--- config.mk ---
export PLATFORM = ihp-sg13g2
export DESIGN_NAME = uart_tx_ctrl_gen
export DESIGN_NICKNAME = d
export VERILOG_FILES = /design/src/rtl/uart_tx_pkg.sv /design/src/rtl/uart_tx_bit_timer.sv /design/src/rtl/uart_tx_ctrl_gen.sv
export SDC_FILE = /design/constraint.sdc
export NUM_CORES = 1
export LEC_CHECK = 0
export BUFFER_PORTS_ARGS = -buffer_cell sg13g2_buf_4
export CAP_MARGIN = 5
export CELL_PAD_IN_SITES_DETAIL_PLACEMENT = 1
export CELL_PAD_IN_SITES_GLOBAL_PLACEMENT = 1
export CORE_ASPECT_RATIO = 0.7
export CORE_MARGIN = 24
export CORE_UTILIZATION = 47
export CTS_CLUSTER_DIAMETER = 150
export CTS_CLUSTER_SIZE = 6
export DETAILED_ROUTE_END_ITERATION = 6
export PLACE_DENSITY_LB_ADDON = 0.08
export SLEW_MARGIN = 30
export SYNTH_ARGS = -nofsm -noshare
export SYNTH_HDL_FRONTEND = slang
export SYNTH_SLANG_ARGS = --single-unit
--- constraint.sdc ---
create_clock -name clk -period 1.45 [get_ports clk]
set_input_delay 0.29 -clock clk [delete_from_list [all_inputs] [get_ports clk]]
set_output_delay 0.29 -clock clk [all_outputs]
set_load 0.03 [all_outputs]
--- src/rtl/uart_tx_pkg.sv ---
// Shared definitions for the UART transmit controller.
// Contents: FSM state encoding, parity type codes and the idle line level.
package uart_tx_pkg;

   typedef enum logic [2:0] {
      IDLE = 3'b000,
      STR  = 3'b001,
      DATA = 3'b010,
      PAR  = 3'b011,
      STP  = 3'b100
   } state_e;

   localparam logic PAR_EVEN    = 1'b0;
   localparam logic PAR_ODD     = 1'b1;
   localparam logic TX_IDLE_LVL = 1'b1;

endpackage

--- src/rtl/uart_tx_bit_timer.sv ---
// Bit-period timer for the UART transmitter.
// Ports:
//   clk, rst      clock and asynchronous active-low reset
//   start         frame accept; loads prescale and restarts the period
//   prescale      clk cycles per bit (0 behaves as 1)
//   bit_end       high on the last cycle of each bit period
//   bit_end_nxt   bit_end value for the following cycle
module uart_tx_bit_timer #(
   parameter int unsigned PRESCALE_W = 8
) (
   input  logic                  clk,
   input  logic                  rst,
   input  logic                  start,
   input  logic [PRESCALE_W-1:0] prescale,
   output logic                  bit_end,
   output logic                  bit_end_nxt
);

   // Counters hold (period - 1) so a prescale of 0 or 1 both give one-cycle bits.
   logic [PRESCALE_W-1:0] cnt_q, cnt_d;
   logic [PRESCALE_W-1:0] reload_q, reload_d;
   logic [PRESCALE_W-1:0] reload_in;

   always_comb begin
      reload_in = (prescale == '0) ? '0 : prescale - PRESCALE_W'(1);
      reload_d  = reload_q;
      if (start) begin
         reload_d = reload_in;
         cnt_d    = reload_in;
      end else if (cnt_q == '0) begin
         cnt_d = reload_q;
      end else begin
         cnt_d = cnt_q - PRESCALE_W'(1);
      end
   end

   always_ff @(posedge clk or negedge rst) begin
      if (!rst) begin
         cnt_q    <= '0;
         reload_q <= '0;
      end else begin
         cnt_q    <= cnt_d;
         reload_q <= reload_d;
      end
   end

   assign bit_end     = (cnt_q == '0);
   assign bit_end_nxt = (cnt_d == '0);

endmodule

--- src/rtl/uart_tx_ctrl_gen.sv ---
// UART transmit controller: FSM, serializer, parity and bit timing.
// Ports:
//   clk, rst      clock and asynchronous active-low reset
//   P_DATA        payload, sent LSB first
//   Data_valid    send request (honoured in IDLE or on the Frame_done cycle)
//   Par_en        insert parity bit
//   Par_typ       0 = even, 1 = odd parity
//   Stop2         two stop bits when set
//   Prescale      clk cycles per bit, 0 behaves as 1
//   TX_OUT        serial line, idle high
//   Busy          frame in progress
//   Frame_done    pulse on the last cycle of the final stop bit
module uart_tx_ctrl_gen
   import uart_tx_pkg::*;
#(
   parameter int unsigned DATA_WIDTH = 8,
   parameter int unsigned PRESCALE_W = 8
) (
   input  logic                  clk,
   input  logic                  rst,
   input  logic [DATA_WIDTH-1:0] P_DATA,
   input  logic                  Data_valid,
   input  logic                  Par_en,
   input  logic                  Par_typ,
   input  logic                  Stop2,
   input  logic [PRESCALE_W-1:0] Prescale,
   output logic                  TX_OUT,
   output logic                  Busy,
   output logic                  Frame_done
);

   localparam int unsigned CNT_W = $clog2(DATA_WIDTH);
   localparam logic [CNT_W-1:0] LAST_BIT = CNT_W'(DATA_WIDTH - 1);

   state_e                state_q, state_d;
   logic [DATA_WIDTH-1:0] shift_q, shift_d;
   logic [CNT_W-1:0]      cnt_q, cnt_d;
   logic                  par_en_q, par_en_d;
   logic                  parity_q, parity_d;
   logic                  stop2_q, stop2_d;
   logic                  stop_last_q, stop_last_d;
   logic                  tx_q, tx_d;
   logic                  busy_q, busy_d;
   logic                  done_q, done_d;
   logic                  accept;
   logic                  bit_end, bit_end_nxt;

   uart_tx_bit_timer #(
      .PRESCALE_W (PRESCALE_W)
   ) u_bit_timer (
      .clk         (clk),
      .rst         (rst),
      .start       (accept),
      .prescale    (Prescale),
      .bit_end     (bit_end),
      .bit_end_nxt (bit_end_nxt)
   );

   // done_q marks the final stop cycle, which doubles as the back-to-back accept slot.
   assign accept = Data_valid && ((state_q == IDLE) || done_q);

   always_comb begin
      state_d     = state_q;
      shift_d     = shift_q;
      cnt_d       = cnt_q;
      par_en_d    = par_en_q;
      parity_d    = parity_q;
      stop2_d     = stop2_q;
      stop_last_d = stop_last_q;
      tx_d        = tx_q;
      busy_d      = busy_q;

      case (state_q)
         IDLE: begin
            tx_d   = TX_IDLE_LVL;
            busy_d = 1'b0;
         end
         STR: begin
            if (bit_end) begin
               state_d = DATA;
               tx_d    = shift_q[0];
               cnt_d   = '0;
            end
         end
         DATA: begin
            if (bit_end) begin
               if (cnt_q == LAST_BIT) begin
                  if (par_en_q) begin
                     state_d = PAR;
                     tx_d    = parity_q;
                  end else begin
                     state_d     = STP;
                     tx_d        = TX_IDLE_LVL;
                     stop_last_d = !stop2_q;
                  end
               end else begin
                  shift_d = shift_q >> 1;
                  tx_d    = shift_q[1];
                  cnt_d   = cnt_q + CNT_W'(1);
               end
            end
         end
         PAR: begin
            if (bit_end) begin
               state_d     = STP;
               tx_d        = TX_IDLE_LVL;
               stop_last_d = !stop2_q;
            end
         end
         STP: begin
            if (bit_end) begin
               if (stop_last_q) begin
                  state_d = IDLE;
                  tx_d    = TX_IDLE_LVL;
                  busy_d  = 1'b0;
               end else begin
                  stop_last_d = 1'b1;
               end
            end
         end
         default: begin
            state_d = IDLE;
            tx_d    = TX_IDLE_LVL;
            busy_d  = 1'b0;
         end
      endcase

      if (accept) begin
         state_d  = STR;
         tx_d     = 1'b0;
         busy_d   = 1'b1;
         shift_d  = P_DATA;
         par_en_d = Par_en;
         parity_d = (^P_DATA) ^ (Par_typ == PAR_ODD);
         stop2_d  = Stop2;
      end

      // Registered pulse: predict that the next cycle closes the final stop bit.
      done_d = (state_d == STP) && stop_last_d && bit_end_nxt;
   end

   always_ff @(posedge clk or negedge rst) begin
      if (!rst) begin
         state_q     <= IDLE;
         shift_q     <= '0;
         cnt_q       <= '0;
         par_en_q    <= 1'b0;
         parity_q    <= 1'b0;
         stop2_q     <= 1'b0;
         stop_last_q <= 1'b0;
         tx_q        <= TX_IDLE_LVL;
         busy_q      <= 1'b0;
         done_q      <= 1'b0;
      end else begin
         state_q     <= state_d;
         shift_q     <= shift_d;
         cnt_q       <= cnt_d;
         par_en_q    <= par_en_d;
         parity_q    <= parity_d;
         stop2_q     <= stop2_d;
         stop_last_q <= stop_last_d;
         tx_q        <= tx_d;
         busy_q      <= busy_d;
         done_q      <= done_d;
      end
   end

   assign TX_OUT     = tx_q;
   assign Busy       = busy_q;
   assign Frame_done = done_q;

endmodule

==> results of run 1 <==
-- cell families after synthesis --
logic type      count (synthesis)  synth area share [%]
simple gates                   81                  20.7
compound gates                 54                  13.8
flops                          37                  47.4
buf+inv                        28                  4.98
mux                            18                  8.54
xor+xnor                       12                  4.55
-- layout make-up --
type	count	area (µm²)	share of cell area (%)
clock buffers	9	131	2.90
clock inverters	3	16.3	0.363
inverters	20	109	2.42
multi-input cells	165	1820	40.5
flip-flops and latches	37	1810	40.3
repair buffers	57	606	13.5
-- per-layer routing --
layer / vias up / GRT usage (%) / share of wire [%]
Metal5: - / 0 / 0
Metal4: 0 / 0 / 2.6
Metal3: 33 / 11.0 / 51
Metal2: 833 / 12.8 / 47
Metal1: 966 / - / -
-- cell usage after synthesis --
cell type and instances:
dfrbpq_1 37, nand2_2 1, or3_1 3, nor4_2 2
and4_1 2, nand4_1 3, xnor2_1 9, mux2_1 18
nor3_1 8, a221oi_1 4, a21o_1 2, nand2_1 11
nand3_1 6, or2_1 3, nor2_2 1, or4_1 4
inv_1 20, nor4_1 6, xor2_1 3, buf_8 1
a21oi_1 15, o21ai_1 27, nor2_1 10, buf_1 6
and3_1 2, a22oi_1 6, nor2b_1 9, buf_4 1
and2_1 3, nand2b_1 7
-- per-stage QoR --
step,setup slack [ns],cells
2_1_floorplan,0.141,230
3_3_place_gp,0.0739,278
3_5_place_dp,0.0251,278
4_1_cts,0.0291,290
5_1_grt,0.0146,291
6_report,0.104,291
-- worst max-delay path: stages, from the launching register on --
cell and delay (ns):
dfrbpq_1 0.22, nor4_2 0.17, buf_2 0.13, buf_1 0.13, nand3_1 0.11, a22oi_1 0.14
and4_1 0.18, and4_1 0.15
-- final timing paths --
kind / slack, ns / end / startpoint / cells after the start
min in group asynchronous: 0.27 / stop2_q / rst / 1
setup reg to reg: 0.10 / Frame_done / u_bit_timer.cnt_q[5] / 7
setup / recovery: 0.10 / Frame_done / u_bit_timer.cnt_q[5] / 7
hold / removal: 0.23 / shift_q[0] / P_DATA[0] / 3
max in group asynchronous: 0.87 / cnt_q[0] / rst / 2
hold reg to reg: 0.29 / parity_q / parity_q / 2
-- registers in the layout, indices dropped and copies added (netlist names) --
name,flops
TX_OUT,1
stop2_q,1
Frame_done,1
u_bit_timer.cnt_q,8
parity_q,1
par_en_q,1
cnt_q,3
Busy,1
u_bit_timer.reload_q,8
stop_last_q,1
shift_q,8
state_q,3
-- repair_timing --
action                     CTS  global route
setup buffers                0             1
setup endpoints to repair    0             7
resized for setup            0             2
-- report_power, final --
group,switching (mW),internal (mW)
Clock,0.232,0.233
Combinational,0.611,0.545
Sequential,0.168,1.96
Total,1.01,2.74
==> run metrics, run 1 <==
Metal2 WL 3.68 mm; clock skew 0.00638 ns; Tightest Pin Transition between 0.3 and 0.4 ns; most frequent cells in the layout dfrbpq_1, buf_4, o21ai_1, buf_1, inv_1; synthesized flop and latch total 37; Critical Path RT 1.56 ns; number of remaining DRC errors 0; Vias around 1800; crit path time final 1.35 ns; CTS max path bufs 2; Routed WL per cell around 27 µm; sequential share of the synthesized area a little under half; vias per cell roughly 6.3; Final ANT Viol Nets 0; Worst-Skew Late Latency between 0.2 and 0.25 ns; Crit. End Element flip-flop; fmax 0.743 GHz; drt total wl 7.88 mm; initial antenna violation count 0; row cnt 19; Die Y about 120 µm; drt first-iter violations approximately 130; Tcrit/Tclk final 92.8%; port buffer count 24; vias in the first global route 2018; Pwr Total 3.75 mW; final setup violation count 0; fin nets 312; die area 19200 µm²; CTS Sinks 37; Syn-to-layout area delta 17.5%; final design utilization between 50 and 60%; top cell type's share of synthesized area a little under half; Well-Tap Cells 0; WHS 0.229 ns; fill count between 500 and 600; initial core utilization 49.6%; Startpoint Class flip-flop; TritonCTS Buffers 9; n_diodes 0; Syn Area/Cell 16.6 µm²; hold_buf cts 0; P per Cell Area 833 nW/µm²; # IOs 25; drt pass-1 iters 4; commonest non-fill, non-tap cell in the layout dfrbpq_1; setup TNS after final layout 0 ns; unrepaired setup endpoints after global routing false; CTS tree built; grt ovf 0; share of cells above drive strength 1 15.1%; max-fanout violation count 0; largest net degree at the start of global routing 9; Worst Setup Path Type flip-flop to flip-flop; peak supply drop 7880 µV; register clock-pin slew on the reported worst setup and hold paths 0.04 ns; CP max FO 5; die width 156 µm; Rel. slew slack 87.4%; top cells by area, synth dfrbpq_1, mux2_1, o21ai_1, a21oi_1, xnor2_1; post-detail-place hpwl 6.27 mm; synth unique cells 30; status completed; Arr. time, crit path 1.46 ns; Yosys top cell by area dfrbpq_1; fin. max-slew vios 0; routability cong. a little under 0.5; endpoints failing hold 0; root buffer cell buf_4; H-tree levels 3; max cap viols 0; Mapped Nets 252; first-pass GRT wire length 12.6 mm; Synth Warn # 1; GR Util All Layers 5.91%; P_leak 197 nW; Hold WC Path Type input port to flip-flop; cell area after layout 4500 µm²; Routed Metal3 length 3.99 mm; Metal4 wire len 205 µm; core area 7720 µm²; Area after DPL 4340 µm²; mapped cell area 3830 µm²; Post-Syn Instances 230
No activity file was read; power rests on OpenSTA's default activity.
==> run 2: changes to the inputs <==
- RECOVER_POWER: unset -> 25
==> run 2 against run 1 <==
Design area is 0.16% lower. First-iteration DRC count is 5.6% lower. Fmax is 0.24% lower. Sequential power hardly changed. Largest cell class unchanged. Clock power hardly changed. Critical path depth stayed put. Register-to-register slack hardly changed. Sequential share of layout area is 0.065 points higher. Sequential cell count stayed put. Critical endpoint unchanged.
==> run metrics, run 2 (synthesis results as in run 1) <==
first-pass GRT wire length about 13 mm; Worst Hold End shift_q[0]; max-fanout violation count 0; vias in the first global route 2018; Final Non-Filler Cells a little under 300; Vias 1834; Tightest Pin Transition 0.315 ns; Pwr Total 3.75 mW; Routed WL per cell between 20 and 30 µm; hold_buf cts 0; Rel. slew slack 87.4%; CTS Sinks 37; Syn-to-layout area delta 17.4%; Critical Path RT 1.56 ns; vias per cell 6.30; biggest regs shift_q (8), u_bit_timer.cnt_q (8), u_bit_timer.reload_q (8); final design utilization between 50% and 60%; clock skew 0.00642 ns; CTS max path bufs 2; root buffer cell buf_4; cell count of the worst reg-to-reg path 7; most frequent cells in the layout dfrbpq_1, buf_4, o21ai_1, buf_1, inv_1; routability cong. 0.493; CTS tree built; commonest non-fill, non-tap cell in the layout dfrbpq_1; die area 19200 µm²; drt pass-1 iters 4; setup TNS after final layout 0 ns; CP max FO 5; drt total wl approximately 7.9 mm; Die Y 123 µm; largest net degree at the start of global routing 9; unrepaired setup endpoints after global routing false; P per Cell Area about 830 nW/µm²; Reg-to-Reg End Frame_done; n_diodes 0; Tcrit/Tclk final 93.0%; fmax roughly 0.74 GHz; initial core utilization 49.6%; TritonCTS Buffers 9; reg2reg setup slack 0.10 ns; H-tree levels 3; Hold WC Path Type input port to flip-flop; crit path time final 1.35 ns; share of cells above drive strength 1 14.8%; Startpoint Class flip-flop; P_leak 197 nW; drt first-iter violations 118; RR Startpoint u_bit_timer.cnt_q[5]; die width 156 µm; Arr. time, crit path 1.46 ns; fin. max-slew vios 0; core area 7720 µm²; # IOs 25; port buffer count 24; final setup violation count 0; initial antenna violation count 0; Final ANT Viol Nets 0; peak supply drop 7880 µV; number of remaining DRC errors 0; status completed; GR Util All Layers 5.91%; grt ovf 0; Placed Cells between 200 and 300; Well-Tap Cells 0; max cap viols 0; row cnt 19; post-detail-place hpwl 6.27 mm; endpoints failing hold 0; Crit. End Element flip-flop; WHS 0.229 ns; Worst-Skew Late Latency 0.23 ns; Min-Delay Path Depth 3; hold_sp P_DATA[0]; Worst Setup Path Type flip-flop to flip-flop; fin nets 312; register clock-pin slew on the reported worst setup and hold paths 0.04 ns
run 2: final cells by class:
type,instances,area [µm²]
fillers,520,3230
multi-input cells,165,1820
flip-flops and latches,37,1810
repair buffers,57,599
clock buffers,9,131
inverters,20,109
clock inverters,3,16.3
run 2: power breakdown:
part | switching [mW] | internal (mW)
Combinational | 0.611 | 0.544
Clock | 0.232 | 0.233
Sequential | 0.169 | 1.96
run 2: how the worst max path moves through the flow:
stage,cells after the start,end,slack [ns],from
floorplan,7,shift_q[1],0.14,u_bit_timer.cnt_q[0]
global placement,7,shift_q[3],0.07,u_bit_timer.cnt_q[0]
detailed placement,6,Frame_done,0.03,Prescale[4]
CTS,7,shift_q[1],0.03,u_bit_timer.cnt_q[0]
global route,7,Frame_done,0.01,u_bit_timer.cnt_q[3]
finish,7,Frame_done,0.10,u_bit_timer.cnt_q[5]
run 2: worst max-delay path, stage by stage, from the launching register on:
cell and delay (ns):
dfrbpq_1 0.22, nor4_2 0.17, buf_2 0.13, buf_1 0.14
nand3_1 0.12, a22oi_1 0.14, and4_1 0.18, and4_1 0.15
run 2: routing by layer:
metal	track usage, %	up-vias	routed length [µm]
Metal1	-	966	-
Metal2	12.8	832	3750
Metal3	11.0	36	3960
Metal4	0	0	174
Metal5	0	-	0
run 2: stage by stage:
step           setup slack (ns)  area, µm²
4_1_cts                  0.0291       4480
5_1_grt                  0.0146       4490
6_report                  0.101       4490
2_1_floorplan             0.141       3830
3_5_place_dp             0.0251       4340
3_3_place_gp             0.0739       4340
run 2: what timing repair did:
action                     CTS  global route
setup buffers                0             1
hold endpoints to repair     0             0
gates resized for setup      0             2
setup endpoints to repair    0             7
==> run 3: changes to the inputs <==
- clock period: 1.45 -> 1.3 ns (I/O delays scaled with it)
==> run 3 against run 2 <==
Sequential share of layout area shrank 1.0 points. Sequential cell count unchanged. Worst hold slack got worse by 0.031 ns. Clock-buffer cell count is the same. Design area increased by 2.9%. Clock power increased by 14%. Critical path depth decreased by 1. Wire length increased by 4.7%. Fmax grew 4.8%. Sequential power increased by 11%.
==> run metrics, run 3 (synthesis results as in run 1) <==
status completed; initial antenna violation count 0; peak supply drop roughly 5200 µV; Tcrit/Tclk final 99.0%; sequential share of power 55.2%; Comb pwr share 32.5%; Final ANT Viol Nets 0; share of cells above drive strength 1 16.5%; routability cong. between 0.4 and 0.5; CP max FO 4; Die Y 123 µm; initial core utilization 49.6%; cell area after layout 4620 µm²; endpoints failing hold 0; Tightest Pin Transition 0.260 ns; Internal Pwr Total approximately 3.1 mW; CTS tree built; clock skew 0.00439 ns; hold_buf cts 0; first-pass GRT wire length 13.2 mm; fin nets 324; fill count 525; fmax between 0.7 and 0.8 GHz; row cnt 19; Pwr Total 4.30 mW; crit path time final around 1.3 ns; biggest regs shift_q (8), u_bit_timer.cnt_q (8), u_bit_timer.reload_q (8); Worst-Skew Late Latency 0.23 ns; TritonCTS Buffers 9; Syn-to-layout area delta 20.7%; Arr. time, crit path 1.40 ns; P_leak 188 nW; H-tree levels 3; number of remaining DRC errors 0; Hold WC Path Type input port to flip-flop; Startpoint Class flip-flop; switching power around 1.2 mW; n_diodes 0; hold_sp P_DATA[0]; die area between 15000 and 20000 µm²; Critical Path RT around 1.4 ns; Routed WL per cell 27.2 µm; most frequent cells in the layout buf_1, dfrbpq_1, buf_4, o21ai_1, inv_1; GR Util All Layers slightly above 6%; largest net degree at the start of global routing 9; switch share 27.4%; Well-Tap Cells 0; CTS Sinks 37; port buffer count 24; drt total wl 8.26 mm; vias per cell 6.22; final setup violation count 0; fin. max-slew vios 0; worst setup path startpoint u_bit_timer.cnt_q[4]; drt pass-1 iters 4; Crit. End Element flip-flop; grt ovf 0; register clock-pin slew on the reported worst setup and hold paths roughly 0.04 ns; max cap viols 0; reg2reg setup slack 0.01 ns; vias in the first global route 2073; core area 7720 µm²; Worst Setup Path Type flip-flop to flip-flop; unrepaired setup endpoints after global routing true; # IOs 25; CTS max path bufs 2; Area after DPL 4430 µm²; die width 156 µm; P per Cell Area a little over 900 nW/µm²; root buffer cell buf_4; post-detail-place hpwl about 6.6 mm; commonest non-fill, non-tap cell in the layout buf_1; Rel. slew slack roughly nine tenths; Clock power frac roughly 12%; max-fanout violation count 0; RR Startpoint u_bit_timer.cnt_q[4]; setup TNS after final layout 0 ns; Vias around 1900; drt first-iter violations 84
-- run 3: power by group through the flow --
stage                     Combinational, mW  Clock [mW]  Sequential (mW)
after global placement                 1.31           0             2.36
after floorplan                       0.826           0             2.37
after detailed placement               1.35           0             2.37
final                                  1.40       0.529             2.37
after CTS                              1.36       0.545             2.36
after global routing                   1.55       0.594             2.41
-- run 3: final timing paths --
path / endpoint / depth (start not counted)
max: Frame_done / 6
min: shift_q[0] / 3
max reg2reg: Frame_done / 6
min reg2reg: parity_q / 2
max in group asynchronous: shift_q[0] / 3
min in group asynchronous: stop2_q / 1
-- run 3: critical path, stage by stage, from the launching register on --
cell and delay, ns:
dfrbpq_1 0.19, nor4_2 0.24, buf_1 0.16, a21oi_1 0.10
nor4_1 0.15, and4_1 0.19, and4_1 0.16
-- run 3: per-stage QoR --
step                worst slack [ns]  hold slack, ns  util (%)  std cells
global placement              0.0438           0.275      57.4        290
detailed placement          -0.00696           0.276      57.4        290
floorplan                    0.00975           0.262         -        230
CTS                           0.0260           0.186      59.3        302
global route                 -0.0276           0.178      59.8        303
finish                        0.0124           0.197      59.8        303
-- run 3: timing repair --
action	CTS	global route
gates cloned	0	0
gates resized for setup	0	10
setup buffers	1	1
pin swaps	3	5
setup endpoints to repair	1	12
-- run 3: cell type report --
class / count / area (µm²) / area share [%]
multi-input combinational: 165 / 1850 / 39.9
sequential: 37 / 1820 / 39.3
timing repair buffer: 69 / 702 / 15.2
clock buffer: 9 / 131 / 2.83
inverter: 20 / 109 / 2.36
clock inverter: 3 / 16.3 / 0.353
-- run 3: routing by layer --
metal,global-route usage [%],routed length [µm],vias to the layer above
Metal2,14.1,4170,869
Metal5,0,0,-
Metal4,0,148,0
Metal1,-,-,987
Metal3,10.8,3940,29
